--- src/rtl/mem_access_unit.sv ---
// Multicycle load/store sequencer: word-aligned memory read, load lane
// shifting, read-merge-write for sub-word stores, and misalignment flagging.
module mem_access_unit #(
  parameter int MEM_LATENCY = 1
) (
  input  logic        clk,
  input  logic        reset,
  input  logic        start,
  input  logic        is_store,
  input  logic [1:0]  LScontrol,
  input  logic [31:0] addr,
  input  logic [31:0] store_data,
  input  logic [31:0] mem_rdata,
  output logic [31:0] mem_addr,
  output logic [31:0] mem_wdata,
  output logic        mem_we,
  output logic        busy,
  output logic        done,
  output logic        misaligned,
  output logic [31:0] MemDataReg_out
);

  typedef enum logic [2:0] {
    IDLE,
    READ,
    WRITE,
    DONE,
    ERR
  } state_t;

  localparam logic [3:0] LAT = 4'(MEM_LATENCY);

  state_t      state;
  state_t      next_state;
  logic [31:0] addr_q;
  logic [31:0] store_data_q;
  logic [31:0] rdata_q;
  logic [1:0]  lsc_q;
  logic        store_q;
  logic [3:0]  cnt;
  logic        illegal;
  logic        read_last;
  logic [31:0] merged;

  // Alignment rules: size code 00 is never legal, words need addr[1:0]=0,
  // halfwords need addr[0]=0, bytes are always aligned.
  assign illegal   = (LScontrol == 2'b00) ||
                     ((LScontrol == 2'b01) && (addr[1:0] != 2'b00)) ||
                     ((LScontrol == 2'b10) && addr[0]);
  assign read_last = (cnt == 4'd0);

  // State register; reset returns to IDLE immediately so a pending write is dropped
  always_ff @(posedge clk or posedge reset) begin
    if (reset) state <= IDLE;
    else       state <= next_state;
  end

  // Next-state selection; start is only honoured from IDLE
  always_comb begin
    next_state = state;
    case (state)
      IDLE: begin
        if (start) begin
          if (illegal)                               next_state = ERR;
          else if (is_store && LScontrol == 2'b01)   next_state = WRITE;
          else                                       next_state = READ;
        end
      end
      READ:    if (read_last) next_state = store_q ? WRITE : DONE;
      WRITE:   next_state = DONE;
      DONE:    next_state = IDLE;
      ERR:     next_state = IDLE;
      default: next_state = IDLE;
    endcase
  end

  // Decoded outputs; the memory address is only presented while an access is active
  always_comb begin
    busy       = (state != IDLE);
    done       = (state == DONE) || (state == ERR);
    misaligned = (state == ERR);
    mem_we     = (state == WRITE);
    mem_addr   = (state != IDLE) ? {addr_q[31:2], 2'b00} : 32'd0;
    mem_wdata  = (state == WRITE) ? merged : 32'd0;
  end

  // Write data: whole word for word stores, otherwise the read word with one lane replaced
  always_comb begin
    merged = rdata_q;
    case (lsc_q)
      2'b10:   merged[{addr_q[1], 4'b0000} +: 16] = store_data_q[15:0];
      2'b11:   merged[{addr_q[1:0], 3'b000} +: 8] = store_data_q[7:0];
      default: merged = store_data_q;
    endcase
  end

  // Request latch, latency counter, read capture and load result register
  always_ff @(posedge clk or posedge reset) begin
    if (reset) begin
      addr_q         <= 32'd0;
      store_data_q   <= 32'd0;
      lsc_q          <= 2'b00;
      store_q        <= 1'b0;
      cnt            <= 4'd0;
      rdata_q        <= 32'd0;
      MemDataReg_out <= 32'd0;
    end else begin
      if (state == IDLE && start) begin
        addr_q       <= addr;
        store_data_q <= store_data;
        lsc_q        <= LScontrol;
        store_q      <= is_store;
        cnt          <= LAT;
      end else if (state == READ) begin
        if (read_last) begin
          rdata_q <= mem_rdata;
          if (!store_q) MemDataReg_out <= mem_rdata >> {addr_q[1:0], 3'b000};
        end else begin
          cnt <= cnt - 4'd1;
        end
      end
    end
  end

endmodule
--- config.mk ---
export PLATFORM = ihp-sg13g2
export DESIGN_NAME = mem_access_unit
export DESIGN_NICKNAME = d
export VERILOG_FILES = /design/src/rtl/mem_access_unit.sv
export SDC_FILE = /design/constraint.sdc
export NUM_CORES = 1
export LEC_CHECK = 0
export BUFFER_PORTS_ARGS = -buffer_cell sg13g2_buf_2
export CORE_UTILIZATION = 40
export DETAILED_ROUTE_END_ITERATION = 12
export GPL_TIMING_DRIVEN = 0
export REMOVE_ABC_BUFFERS = 1
export SLEW_MARGIN = 40
export SYNTH_ARGS = -nofsm -noshare
export SYNTH_HDL_FRONTEND = slang
export SYNTH_SLANG_ARGS = --single-unit
--- constraint.sdc ---
create_clock -name clk -period 3.85 [get_ports clk]
set_input_delay 0.5775 -clock clk [delete_from_list [all_inputs] [get_ports clk]]
set_output_delay 0.5775 -clock clk [all_outputs]
set_load 0.02 [all_outputs]
---- After elaboration in Yosys (flattened, before gate mapping) ----
Index checks and enable logic that the tools add are counted.
word-level totals
  input bits .............................. 102
  register bits after elaboration ......... 138
  logic and storage cells ................. 60
cells by class
  equal/unequal tests ..................... 11
  reduce and logical (&&, ||, !) cells .... 17
  bitwise logic cells ..................... 2
  shift-type cells ........................ 5
  mux-type cells .......................... 14
  add/sub/neg operators ................... 3
operators by type and width
  cell                                                   count
  bitwise mux 32 bit                                     2
  2-to-1 mux 32 bit                                      2
  one-hot mux 32 bit (2 select lines)                    1
  variable shift 16 x 7 -> 32 bit, first input constant  1
  variable shift 8 x 7 -> 32 bit, first input constant   1
  variable part select 16 x 7 -> 32 bit                  1
  variable part select 8 x 7 -> 32 bit                   1
  right shift 32 x 5 -> 32 bit                           1
  negator 5 -> 7 bit                                     2
  2-to-1 mux 4 bit                                       3
  2-to-1 mux 3 bit                                       3
  one-hot mux 3 bit (3 select lines)                     1
  == test 2 bit, second input constant                   3
  == test 3 x 2 -> 1 bit, second input constant          2
  logical AND 1 bit                                      4
  logical NOT 4 bit                                      1
  inequality test 2 bit, second input constant           2
  AND reduction 2 bit                                    2
  AND reduction 4 bit                                    1
  nonzero test 2 bit                                     2
  subtractor 4 x 1 -> 4 bit, second input constant       1
  == test 3 x 1 -> 1 bit, second input constant          1
  == test 3 bit, second input constant                   1
  logical NOT 3 bit                                      1
  other kinds (9)                                        12

---- Depth between registers and ports, before layout ----
Gate-level depths: netlist of run 1.
  word-level depth ........................ 7
  depth in mapped cells ................... 8
  mapped depth without buffers ............ 5

---- Worst setup path after synthesis of run 1 ----
Ideal clock, no wire load.
  path type ............................... register to output
  start ................................... reg state[0]
  end ..................................... out mem_wdata[23]
  data arrival time ....................... 0.931 ns
  setup slack ............................. 2.341 ns
  cell stages (with the launch flop) ...... 9
  cells stage by stage .................... dfrbpq_1 buf_4 nand2b_1 nand2b_1 buf_4 inv_2 buf_4 o21ai_1 a21oi_1
on the way
  cells in the longest elaborated chain, start to end .. 2
RTL lines
  item                      line  source
  start: declaration        33    state_t state;
  start signal: assignment  55    else state <= next_state;
  == test 3 x 2 -> 1 bit    n/a
  via mem_we                16    output logic mem_we,
  2-to-1 mux 32 bit         84    mem_wdata = (state == WRITE) ? merged : 32'd0;
  end: declaration          15    output logic [31:0] mem_wdata,
The timed path passes the listed nets, and every way through them passes these cells.

---- Worst setup path after layout of run 1 ----
  start ................................... reg state[1]
  end ..................................... out mem_wdata[18]
on the way
  cells in the longest elaborated chain, start to end .. 2
RTL lines
  item                    line
  == test 3 x 2 -> 1 bit  84
  2-to-1 mux 32 bit       84
Every way passes these cells.

==> impl_summary.log, run 1 <==
INFO  metric regToRegSetupSlack = roughly 1.9 ns
INFO  metric reg2reg_to = MemDataReg_out[23]
INFO  metric placeableCoreArea = 0.0310 sq mm
INFO  metric synth.top_cells.by_count = sg13g2_mux2_1, sg13g2_dfrbpq_1, sg13g2_a21oi_1
INFO  metric diodes = 0
INFO  metric part_of_the_yosys_area_used_for_sequential_elements = 52.9%
INFO  metric cts_post_setup_buffers_inserted = 0
INFO  metric finalSetupViolations = 0
INFO  metric layoutNonFillerInstCount = 903
INFO  metric final_util = 52.2%
INFO  metric detailedPlace.worstSlack = 1.35 ns
INFO  metric tap-cell-count = 0
INFO  metric drtPass1Iterations = 4
INFO  metric port_buffers = 199
INFO  metric violated_checks = max-fanout violations
INFO  metric timing.critical_path.to_type = primary output
INFO  metric post-route-min-period = 2.87 ns
INFO  metric die_area = 0.0457 sq mm
INFO  metric placement_rows = 46
INFO  metric arrival = ~2.3 ns
INFO  metric area_overhead_of_the_layout_relative_to_synthesis = 26.4%
INFO  metric hold_depth = 2
INFO  metric detailed_place.area = 0.0146 sq mm
INFO  metric relSlewSlack = 74.0%
INFO  metric grt_setup_unrepaired = no
INFO  metric synth.lib_cells_used.distinct = 35
INFO  metric dr_vias_cell = 6.10
INFO  metric cts.hold.buffers_added = 0
INFO  metric clk_latency_worst_skew_pair = 0.37 ns
INFO  metric tightestPinTransition = between 0.6 and 0.7 ns
INFO  metric ctsLongestPathBuffers = 3
INFO  metric metal3_wirelength = 16,200 um
INFO  metric clock_skew = 0.00638 ns
INFO  metric switching_power = between 2 and 2.5 mW
INFO  metric design_area_final = 0.0162 sq mm
INFO  metric report.power.total = 7.28 mW
INFO  metric vias = about 5,500
INFO  metric route.detailed.wl_per_inst = ~36 um
INFO  metric reported_max_cap_violation_count = 0
INFO  metric fanout_violations = 1
INFO  metric numClockSinks = around 140
INFO  metric gr-usage-all-layers = 9.43%
INFO  metric finalHoldViolCount = 0
INFO  metric power.density_cell_area = 451 mW/mm^2
INFO  metric yosysWarnings = 1
INFO  metric drt.antenna.violating_nets = 0
INFO  metric initial_utilization = 41.3%
INFO  metric grt_first_pass_wirelength = about 47,000 um
INFO  metric power_frac_comb = 32.3%
INFO  metric floorplan.io_pins = 202
INFO  metric crit_start = state[1]
INFO  metric power.sequential.fraction = 43.4%
INFO  metric min_path_type = reg -> reg
INFO  metric ctsResizeCount = 0
INFO  metric overflow = 0
INFO  metric timing.reg2reg.worst_path_depth = 7
INFO  metric cts_tree = done
INFO  metric final_layout_size_suffix_gt1_share = 29.5%
INFO  metric finalWeightedCongestion = between 0.5 and 0.6
INFO  metric via_count_of_the_first_global_routing_pass = 6,100
INFO  metric yosys.cell_count.top_type = sg13g2_mux2_1
INFO  metric netlist_instances = 608
INFO  metric maximum_number_of_pins_on_one_net_before_global_route_repair = 17
INFO  metric hold_end = MemDataReg_out[29]
INFO  metric cts.clk_slew.worst_paths = approximately 0.02 ns
INFO  metric cellLeakagePower = 1050 nW
INFO  metric rr_startpoint = cnt[0]
INFO  metric chipHeight = 214 um
INFO  metric die_x = 214 um
INFO  metric run_status = complete, but fails checks
INFO  metric cp-start-kind = register
INFO  metric switching_share = 27.6%
INFO  metric max_clock_freq = 0.349 GHz
INFO  metric min_period_over_period = 74.5%
INFO  metric min-delay-start = MemDataReg_out[29]
INFO  metric drt_iter0_markers = ~240
INFO  metric cell_type_with_the_highest_aggregate_area_in_the_netlist = sg13g2_dfrbpq_1
INFO  metric cellInternalPower = 5.27 mW
INFO  metric final.hold.worst_slack = 0.297 ns
INFO  metric dp_hpwl = around 25,000 um
INFO  metric drv_slew = 0
INFO  metric detailed_routing_wirelength_on_metal2 = 15,300 um
INFO  metric top_reg_cell_synth = sg13g2_dfrbpq_1
INFO  metric finalWirelength = 32,200 um
INFO  metric metal4_wirelength = approximately 660 um
INFO  metric critical_path_peak_fanout = 8
INFO  metric synth.top_cells.by_area = sg13g2_dfrbpq_1, sg13g2_mux2_1, sg13g2_a21oi_1
INFO  metric cts-buffers-inserted = 49
INFO  metric clk_root_buffer_cell = sg13g2_buf_8
INFO  metric pwr-share-clk = 24.3%
INFO  metric drc_errors = 0
INFO  metric synth.ff_latch_count = 138
INFO  metric synth.top_cell.area_share = 52.9%
INFO  metric worst_ir_drop_vdd = 0.00472 V
INFO  metric cp_required = 3.27 ns
INFO  metric nets = between 900 and 1,000
INFO  metric critical_path_class = reg -> out
INFO  metric placedCellCount = 844
INFO  metric number_of_antenna_violations_at_the_first_check_in_global_routing = 0
INFO  metric syn_avg_cell_area = 21.0 sq um
INFO  metric htreeDepth = 5
INFO  metric tns = 0 ns
INFO  metric setup_ws = 0.981 ns
INFO  metric syn_area = 0.0128 sq mm
critical path: stages (launching register included):
cell	delay, ns
sg13g2_dfrbpq_1	0.19
sg13g2_buf_1	0.15
sg13g2_nand2b_1	0.14
sg13g2_nand2b_1	0.21
sg13g2_buf_1	0.21
sg13g2_inv_2	0.09
sg13g2_buf_1	0.27
sg13g2_buf_1	0.29
sg13g2_o21ai_1	0.11
sg13g2_a21oi_1	0.11
sg13g2_buf_2	0.13
routing by layer:
layer / vias up / share of wire [%] / global-route usage [%]
Metal2: 2606 / 48 / 21.2
Metal4: 0 / 2.1 / 0
Metal1: 2843 / - / -
Metal5: - / 0 / 0
Metal3: 56 / 50 / 16.8
cell usage in the layout (no fill, tap or decap), types with 2 or more instances in the layout:
cell type          n
sg13g2_nor2_2      6
sg13g2_tielo       2
sg13g2_o21ai_1    29
sg13g2_mux2_1    144
sg13g2_mux2_2      3
sg13g2_nor4_1      3
sg13g2_buf_16     16
sg13g2_nand3b_1    4
sg13g2_mux4_1      7
sg13g2_nor3_1      4
sg13g2_a22oi_1    21
sg13g2_a21oi_2     5
sg13g2_a221oi_1    5
sg13g2_a21oi_1    41
sg13g2_buf_1      83
sg13g2_a21o_1     10
sg13g2_and2_1     12
sg13g2_buf_2     199
sg13g2_nand2_1    29
sg13g2_nand2b_1   17
sg13g2_buf_8      33
sg13g2_dfrbpq_1  138
sg13g2_nand3_1    10
sg13g2_inv_1      28
sg13g2_nor2_1     13
sg13g2_nor2b_1    33
worst max-delay path by stage:
stage / slack, ns / depth (start not counted) / endpoint
after floorplan: 0.71 / 1 / MemDataReg_out[0]
after global placement: -0.39 / 3 / store_data_q[26]
after detailed placement: 1.35 / 10 / mem_wdata[18]
after CTS: 0.96 / 10 / mem_wdata[18]
after global routing: 0.79 / 10 / mem_wdata[18]
final: 0.98 / 10 / mem_wdata[18]
logic make-up (layout without fill, tap and decap cells):
| family | Yosys count | count (layout) | synth area share (%) |
|---|---|---|---|
| mux | 154 | 154 | 23.0 |
| buf+inv | 66 | 360 | 5.52 |
| other cells | 1 | 2 | 0.0568 |
| xor+xnor | 1 | 1 | 0.114 |
| flops | 138 | 138 | 52.9 |
| simple gates | 137 | 137 | 9.55 |
| compound gates | 111 | 111 | 8.88 |
power by group through the flow:
| stage | combinational, mW | clock [mW] | sequential [mW] |
|---|---|---|---|
| 4_1_cts | 2.36 | 1.78 | 3.17 |
| 5_1_grt | 2.54 | 1.86 | 3.22 |
| 6_report | 2.35 | 1.77 | 3.16 |
| 3_5_place_dp | 2.36 | 0 | 3.17 |
| 2_1_floorplan | 1.47 | 0 | 3.25 |
| 3_3_place_gp | 2.24 | 0 | 3.31 |
registers in the layout, indices dropped and copies added, names as in the netlist:
name            flops
store_data_q       32
state               3
cnt                 4
addr_q             32
MemDataReg_out     32
lsc_q               2
rdata_q            32
store_q             1
area by class of cell:
| cell class | count | area (sq um) |
|---|---|---|
| inverters | 19 | 105 |
| fillers | 1701 | 14800 |
| repair buffers | 282 | 2410 |
| clock inverters | 10 | 54.4 |
| multi-input cells | 403 | 5310 |
| tie cells | 2 | 14.5 |
| clock buffers | 49 | 1500 |
| flip-flops and latches | 138 | 6760 |
(Power assumes the default switching activity.)
==> run 2: changes to the inputs <==
--- a/config.mk
+++ b/config.mk
@@ -9,6 +9,7 @@
 export CORE_UTILIZATION = 40
 export DETAILED_ROUTE_END_ITERATION = 12
 export GPL_TIMING_DRIVEN = 0
+export PLACE_DENSITY = 0.66
 export REMOVE_ABC_BUFFERS = 1
 export SLEW_MARGIN = 40
 export SYNTH_ARGS = -nofsm -noshare
==> constraint.sdc (replaced) <==
create_clock -name clk -period 2.6 [get_ports clk]
set_input_delay 0.39 -clock clk [delete_from_list [all_inputs] [get_ports clk]]
set_output_delay 0.39 -clock clk [all_outputs]
set_load 0.02 [all_outputs]
==> impl_summary.log, run 2 (same netlist as run 1, synthesis figures left out) <==
INFO  metric run_status = complete, but fails checks (unchanged)
INFO  metric violated_checks = max-fanout violations (unchanged)
INFO  metric worst_ir_drop_vdd = 0.00581 V (was 0.00472 V)
INFO  metric finalWeightedCongestion = 0.568 (was 0.585)
INFO  metric maximum_number_of_pins_on_one_net_before_global_route_repair = 17 (unchanged)
INFO  metric area_overhead_of_the_layout_relative_to_synthesis = 26.4% (unchanged)
INFO  metric critical_path_peak_fanout = 8 (unchanged)
INFO  metric relSlewSlack = 73.2% (was 74.0%)
INFO  metric groute.layer.metal3.usage = 16.9% (was 16.8%)
INFO  metric overflow = 0 (unchanged)
INFO  metric port_buffers = 199 (unchanged)
INFO  metric htreeDepth = 5 (unchanged)
INFO  metric clock_skew = 0.00899 ns (was 0.00638 ns)
INFO  metric timing.reg2reg.worst_path_depth = 10 (was 7)
INFO  metric die_x = 214 um (unchanged)
INFO  metric placedCellCount = 841 (was 844)
INFO  metric route.detailed.wl_per_inst = 36.0 um (was 35.6 um)
INFO  metric drt.antenna.violating_nets = 0 (unchanged)
INFO  metric tap-cell-count = 0 (unchanged)
INFO  metric final_cell_mix = sg13g2_buf_2, sg13g2_mux2_1, sg13g2_dfrbpq_1 (unchanged)
INFO  metric finalWirelength = 32,400 um (was 32,200 um)
INFO  metric numClockSinks = 138 (unchanged)
INFO  metric crit_start = addr_q[1] (was state[1])
INFO  metric globalRoutemetal2Util = 20.4% (was 21.2%)
INFO  metric layoutNonFillerInstCount = 900 (was 903)
INFO  metric grt_setup_unrepaired = no (unchanged)
INFO  metric placement_rows = 46 (unchanged)
INFO  metric dr_vias_cell = 6.12 (was 6.10)
INFO  metric post-route-min-period = 2.42 ns
INFO  metric globalRoute.busiestLayer = Metal2 (unchanged)
INFO  metric final.hold.worst_slack = 0.211 ns (was 0.297 ns)
INFO  metric number_of_antenna_violations_at_the_first_check_in_global_routing = 0 (unchanged)
INFO  metric gr-usage-all-layers = 9.33% (was 9.43%)
INFO  metric placeableCoreArea = 0.0310 sq mm (unchanged)
INFO  metric clk_latency_worst_skew_pair = 0.37 ns (about the same)
INFO  metric reported_max_cap_violation_count = 0 (unchanged)
INFO  metric initial_utilization = 41.3% (unchanged)
INFO  metric regToRegSetupSlack = 0.48 ns (was 1.88 ns)
INFO  metric tightestPinTransition = 0.671 ns (was 0.651 ns)
INFO  metric clk_root_buffer_cell = sg13g2_buf_8 (unchanged)
INFO  metric cp_required = 2.21 ns (was 3.27 ns)
INFO  metric drc_errors = 0 (unchanged)
INFO  metric drtPass1Iterations = 4 (unchanged)
INFO  metric floorplan.io_pins = 202 (unchanged)
INFO  metric cts_tree = done (unchanged)
INFO  metric critical_path_class = reg -> out (unchanged)
INFO  metric final_common_cell = sg13g2_buf_2 (unchanged)
INFO  metric rr_startpoint = state[1] (was cnt[0])
INFO  metric drv_slew = 0 (unchanged)
INFO  metric max_clock_freq = slightly above 0.4 GHz
INFO  metric fanout_violations = 1 (unchanged)
INFO  metric reg2reg_to = addr_q[15] (was MemDataReg_out[23])
INFO  metric cts.clk_slew.worst_paths = 0.03 ns (was 0.02 ns)
INFO  metric report.power.total = 10.8 mW (was 7.28 mW)
INFO  metric die_area = 0.0457 sq mm (unchanged)
INFO  metric chipHeight = 214 um (unchanged)
INFO  metric arrival = 2.03 ns (was 2.29 ns)
INFO  metric drt_iter0_markers = 236 (was 239)
INFO  metric grt_first_pass_wirelength = 47,000 um (was 47,300 um)
INFO  metric cts-buffers-inserted = 49 (unchanged)
INFO  metric vias = 5,504 (was 5,505)
INFO  metric cellLeakagePower = 1050 nW (about the same)
INFO  metric power.density_cell_area = 668 mW/mm^2 (was 451 mW/mm^2)
INFO  metric min-delay-start = store_data[30] (was MemDataReg_out[29])
INFO  metric min_period_over_period = 93.3%
INFO  metric via_count_of_the_first_global_routing_pass = 6,075 (was 6,100)
INFO  metric finalHoldViolCount = 0 (unchanged)
INFO  metric setup.worst_path.end = mem_wdata[8] (was mem_wdata[18])
INFO  metric min_path_type = in -> reg (was reg -> reg)
INFO  metric nets = 994 (was 997)
INFO  metric finalSetupViolations = 0 (unchanged)
INFO  metric globalRoutemetal4Util = 0.261% (was 0%)
INFO  metric ctsLongestPathBuffers = 3 (unchanged)
INFO  metric timing.critical_path.to_type = primary output (unchanged)
INFO  metric final_layout_size_suffix_gt1_share = 30.3% (was 29.5%)
INFO  metric dp_hpwl = 24,800 um (about the same)
INFO  metric diodes = 0 (unchanged)
INFO  metric cp-start-kind = register (unchanged)
[run 2: per-layer routing]
metal	part of all wire [%]	routed length (um)
Metal5	0	0
Metal4	1.5	471
Metal3	50	16200
Metal2	48	15700
[run 2: critical path: stages, from the launching register on]
cell,delay [ns]
sg13g2_dfrbpq_1,0.18
sg13g2_buf_1,0.16
sg13g2_buf_1,0.26
sg13g2_inv_1,0.11
sg13g2_buf_1,0.22
sg13g2_nor2_1,0.28
sg13g2_a221oi_1,0.13
sg13g2_nor2_1,0.16
sg13g2_buf_2,0.15
[run 2: through the flow]
step                      setup slack [ns]  area [sq um]  TNS (ns)  util, %
after floorplan                     -0.354         12200    -73.43        -
after global placement               -1.70         14000   -335.94     45.2
after detailed placement             0.267         14600         0     47.1
final                                0.175         16200         0     52.2
after global routing               0.00564         16200         0     52.2
after CTS                           0.0105         16100         0     52.1
[run 2: repair_timing]
item / in CTS / in global routing
resized for setup: 3 / 4
setup buffers: 0 / 0
hold buffers: 0 / 0
setup endpoints to repair: 11 / 18
[run 2: cell type report]
| class | count | area [sq um] |
|---|---|---|
| fillers | 1701 | 14800 |
| flip-flops and latches | 138 | 6760 |
| multi-input cells | 403 | 5330 |
| repair buffers | 279 | 2390 |
| clock buffers | 49 | 1500 |
| inverters | 19 | 105 |
| clock inverters | 10 | 54.4 |
| tie cells | 2 | 14.5 |
[run 2: worst min-delay path by stage]
| stage | endpoint | slack, ns | cells after the start |
|---|---|---|---|
| 6_report | store_data_q[30] | 0.21 | 2 |
| 5_1_grt | store_data_q[4] | 0.17 | 2 |
| 4_1_cts | store_data_q[4] | 0.18 | 2 |
| 3_5_place_dp | MemDataReg_out[29] | 0.29 | 2 |
| 3_3_place_gp | cnt[3] | 0.28 | 2 |
| 2_1_floorplan | cnt[3] | 0.26 | 2 |
[run 2: where the power goes]
part | switching (mW) | total (mW) | internal (mW)
clock network | 0.795 | 2.63 | 1.83
registers | 0.413 | 4.67 | 4.26
logic | 1.78 | 3.49 | 1.72
==> run 3: changes to the inputs <==
--- a/config.mk
+++ b/config.mk
@@ -11,6 +11,7 @@
 export GPL_TIMING_DRIVEN = 0
 export PLACE_DENSITY = 0.66
 export REMOVE_ABC_BUFFERS = 1
+export SETUP_SLACK_MARGIN = 0.5
 export SLEW_MARGIN = 40
 export SYNTH_ARGS = -nofsm -noshare
 export SYNTH_HDL_FRONTEND = slang
==> impl_summary.log, run 3 (same netlist as run 1, synthesis figures left out) <==
INFO  metric run_status = complete, but fails checks (unchanged)
INFO  metric violated_checks = max-fanout violations (unchanged)
INFO  metric number_of_antenna_violations_at_the_first_check_in_global_routing = 0 (unchanged)
INFO  metric post-route-min-period = 2.01 ns (was 2.42 ns)
INFO  metric diodes = 0 (unchanged)
INFO  metric design_area_final = 0.0164 sq mm (was 0.0162 sq mm)
INFO  metric dp_hpwl = 24,800 um (unchanged)
INFO  metric power.density_cell_area = 666 mW/mm^2 (was 668 mW/mm^2)
INFO  metric area.sequential = 0.00676 sq mm (unchanged)
INFO  metric cts.clk_slew.worst_paths = 0.03 ns (about the same)
INFO  metric clk_root_buffer_cell = sg13g2_buf_8 (unchanged)
INFO  metric tap-cell-count = 0 (unchanged)
INFO  metric fanout_violations = 1 (unchanged)
INFO  metric drc_errors = 0 (unchanged)
INFO  metric cp_required = 2.21 ns (about the same)
INFO  metric drv_slew = 0 (unchanged)
INFO  metric numClockSinks = 138 (unchanged)
INFO  metric reported_max_cap_violation_count = 0 (unchanged)
INFO  metric cts_tree = done (unchanged)
INFO  metric ctsLongestPathBuffers = 3 (unchanged)
INFO  metric placement_rows = 46 (unchanged)
INFO  metric min_period_over_period = 77.2% (was 93.3%)
INFO  metric arrival = 1.62 ns (was 2.03 ns)
INFO  metric multiInputGateArea = 0.00536 sq mm (was 0.00533 sq mm)
INFO  metric max_clock_freq = 0.498 GHz (was 0.412 GHz)
INFO  metric tightestPinTransition = 0.677 ns (was 0.671 ns)
INFO  metric critical_path_class = reg -> out (unchanged)
INFO  metric placeableCoreArea = 0.0310 sq mm (unchanged)
INFO  metric grt_first_pass_wirelength = 47,100 um (was 47,000 um)
INFO  metric clock_skew = 0.00939 ns (was 0.00899 ns)
INFO  metric vias = 5,533 (was 5,504)
INFO  metric min_path_type = in -> reg (unchanged)
INFO  metric finalWeightedCongestion = 0.568 (unchanged)
INFO  metric finalSetupViolations = 0 (unchanged)
INFO  metric worst_ir_drop_vdd = 0.00820 V (was 0.00581 V)
INFO  metric drtPass1Iterations = 5 (was 4)
INFO  metric nets = 1,006 (was 994)
INFO  metric finalHoldViolCount = 0 (unchanged)
INFO  metric relSlewSlack = 73.0% (was 73.2%)
INFO  metric cellLeakagePower = 1040 nW (was 1050 nW)
INFO  metric port_buffers = 199 (unchanged)
INFO  metric finalWirelength = 32,500 um (was 32,400 um)
INFO  metric die_area = 0.0457 sq mm (unchanged)
INFO  metric critical_path_peak_fanout = 8 (unchanged)
INFO  metric overflow = 0 (unchanged)
INFO  metric die_x = 214 um (unchanged)
INFO  metric route.detailed.wl_per_inst = 35.6 um (was 36.0 um)
INFO  metric htreeDepth = 5 (unchanged)
INFO  metric final_common_cell = sg13g2_buf_2 (unchanged)
INFO  metric dr_vias_cell = 6.07 (was 6.12)
INFO  metric drt.antenna.violating_nets = 0 (unchanged)
INFO  metric final_layout_size_suffix_gt1_share = 32.6% (was 30.3%)
INFO  metric drt_iter0_markers = 237 (was 236)
INFO  metric clk_latency_worst_skew_pair = 0.37 ns (about the same)
INFO  metric via_count_of_the_first_global_routing_pass = 6,081 (was 6,075)
INFO  metric initial_utilization = 41.3% (unchanged)
INFO  metric gr-usage-all-layers = 9.35% (was 9.33%)
INFO  metric cts-buffers-inserted = 49 (unchanged)
INFO  metric floorplan.io_pins = 202 (unchanged)
INFO  metric chipHeight = 214 um (unchanged)
INFO  metric grt_setup_unrepaired = yes (was no)
INFO  metric filler_cell_count = 1,697 (was 1,701)
INFO  metric timing.critical_path.to_type = primary output (unchanged)
INFO  metric area_overhead_of_the_layout_relative_to_synthesis = 28.4% (was 26.4%)
INFO  metric detailed_place.area = 0.0146 sq mm (unchanged)
INFO  metric final_util = 53.0% (was 52.2%)
INFO  metric final_cell_mix = sg13g2_buf_2, sg13g2_mux2_1, sg13g2_dfrbpq_1 (unchanged)
INFO  metric maximum_number_of_pins_on_one_net_before_global_route_repair = 17 (unchanged)
INFO  metric cp-start-kind = register (unchanged)
## run 3: cell types whose count changed in the layout (fill, tap and decap cells not counted), sizes merged
cell and change:
buf +12
## run 3: path summary, 6_finish.rpt
check                                     from          endpoint  slack [ns]  depth (start not counted)
worst max-delay path                  lsc_q[1]      mem_wdata[6]        0.59                          9
worst min-delay path            store_data[30]  store_data_q[30]        0.21                          2
worst max register to register        state[1]        addr_q[15]        0.67                         10
worst min register to register          cnt[3]            cnt[3]        0.29                          2
max in group asynchronous                reset        addr_q[19]        1.42                          6
min in group asynchronous                reset          state[1]        0.59                          4
## run 3: final cells by class
cell class	instances	share of cell area [%]
flip-flops and latches	138	41.2
multi-input cells	403	32.7
repair buffers	291	15.9
clock buffers	49	9.16
inverters	19	0.641
clock inverters	10	0.332
tie cells	2	0.0884
## run 3: routing by layer
metal	part of all wire [%]	routed length [um]	vias up	track usage, %
Metal5	0	0	-	0
Metal4	2.8	902	0	0.261
Metal3	50	16200	71	16.9
Metal1	-	-	2870	-
Metal2	47	15400	2592	20.6
## run 3: power by group
group          total, mW  internal, mW  switching [mW]
clock network       2.63          1.83           0.795
logic               3.64          1.84            1.80
registers           4.68          4.26           0.416
total               10.9          7.93            3.01
## run 3: worst max-delay path: stages (launching register included)
cell	delay (ns)
sg13g2_dfrbpq_1	0.17
sg13g2_buf_2	0.12
sg13g2_buf_4	0.14
sg13g2_inv_1	0.05
sg13g2_buf_1	0.13
sg13g2_a21o_2	0.17
sg13g2_buf_1	0.12
sg13g2_mux2_1	0.15
sg13g2_and2_1	0.09
sg13g2_buf_2	0.10
## run 3: repair_timing
| item | CTS | global route |
|---|---|---|
| setup buffers | 11 | 1 |
| gates cloned | 0 | 0 |
| hold buffers | 0 | 0 |
| resized for setup | 27 | 13 |
| endpoints found under the setup margin | 39 | 46 |
| pin swaps | 3 | 1 |
## run 3: per-stage QoR
step                TNS (ns)  total power, mW  hold WS, ns  instances  setup slack, ns
floorplan             -73.43             6.98        0.264        562           -0.354
global route               0             11.4        0.171        912            0.464
global placement     -335.94             8.20        0.282        761            -1.70
CTS                        0             10.9        0.176        911            0.424
detailed placement         0             8.19        0.288        841            0.267
finish                     0             10.9        0.210        912            0.592
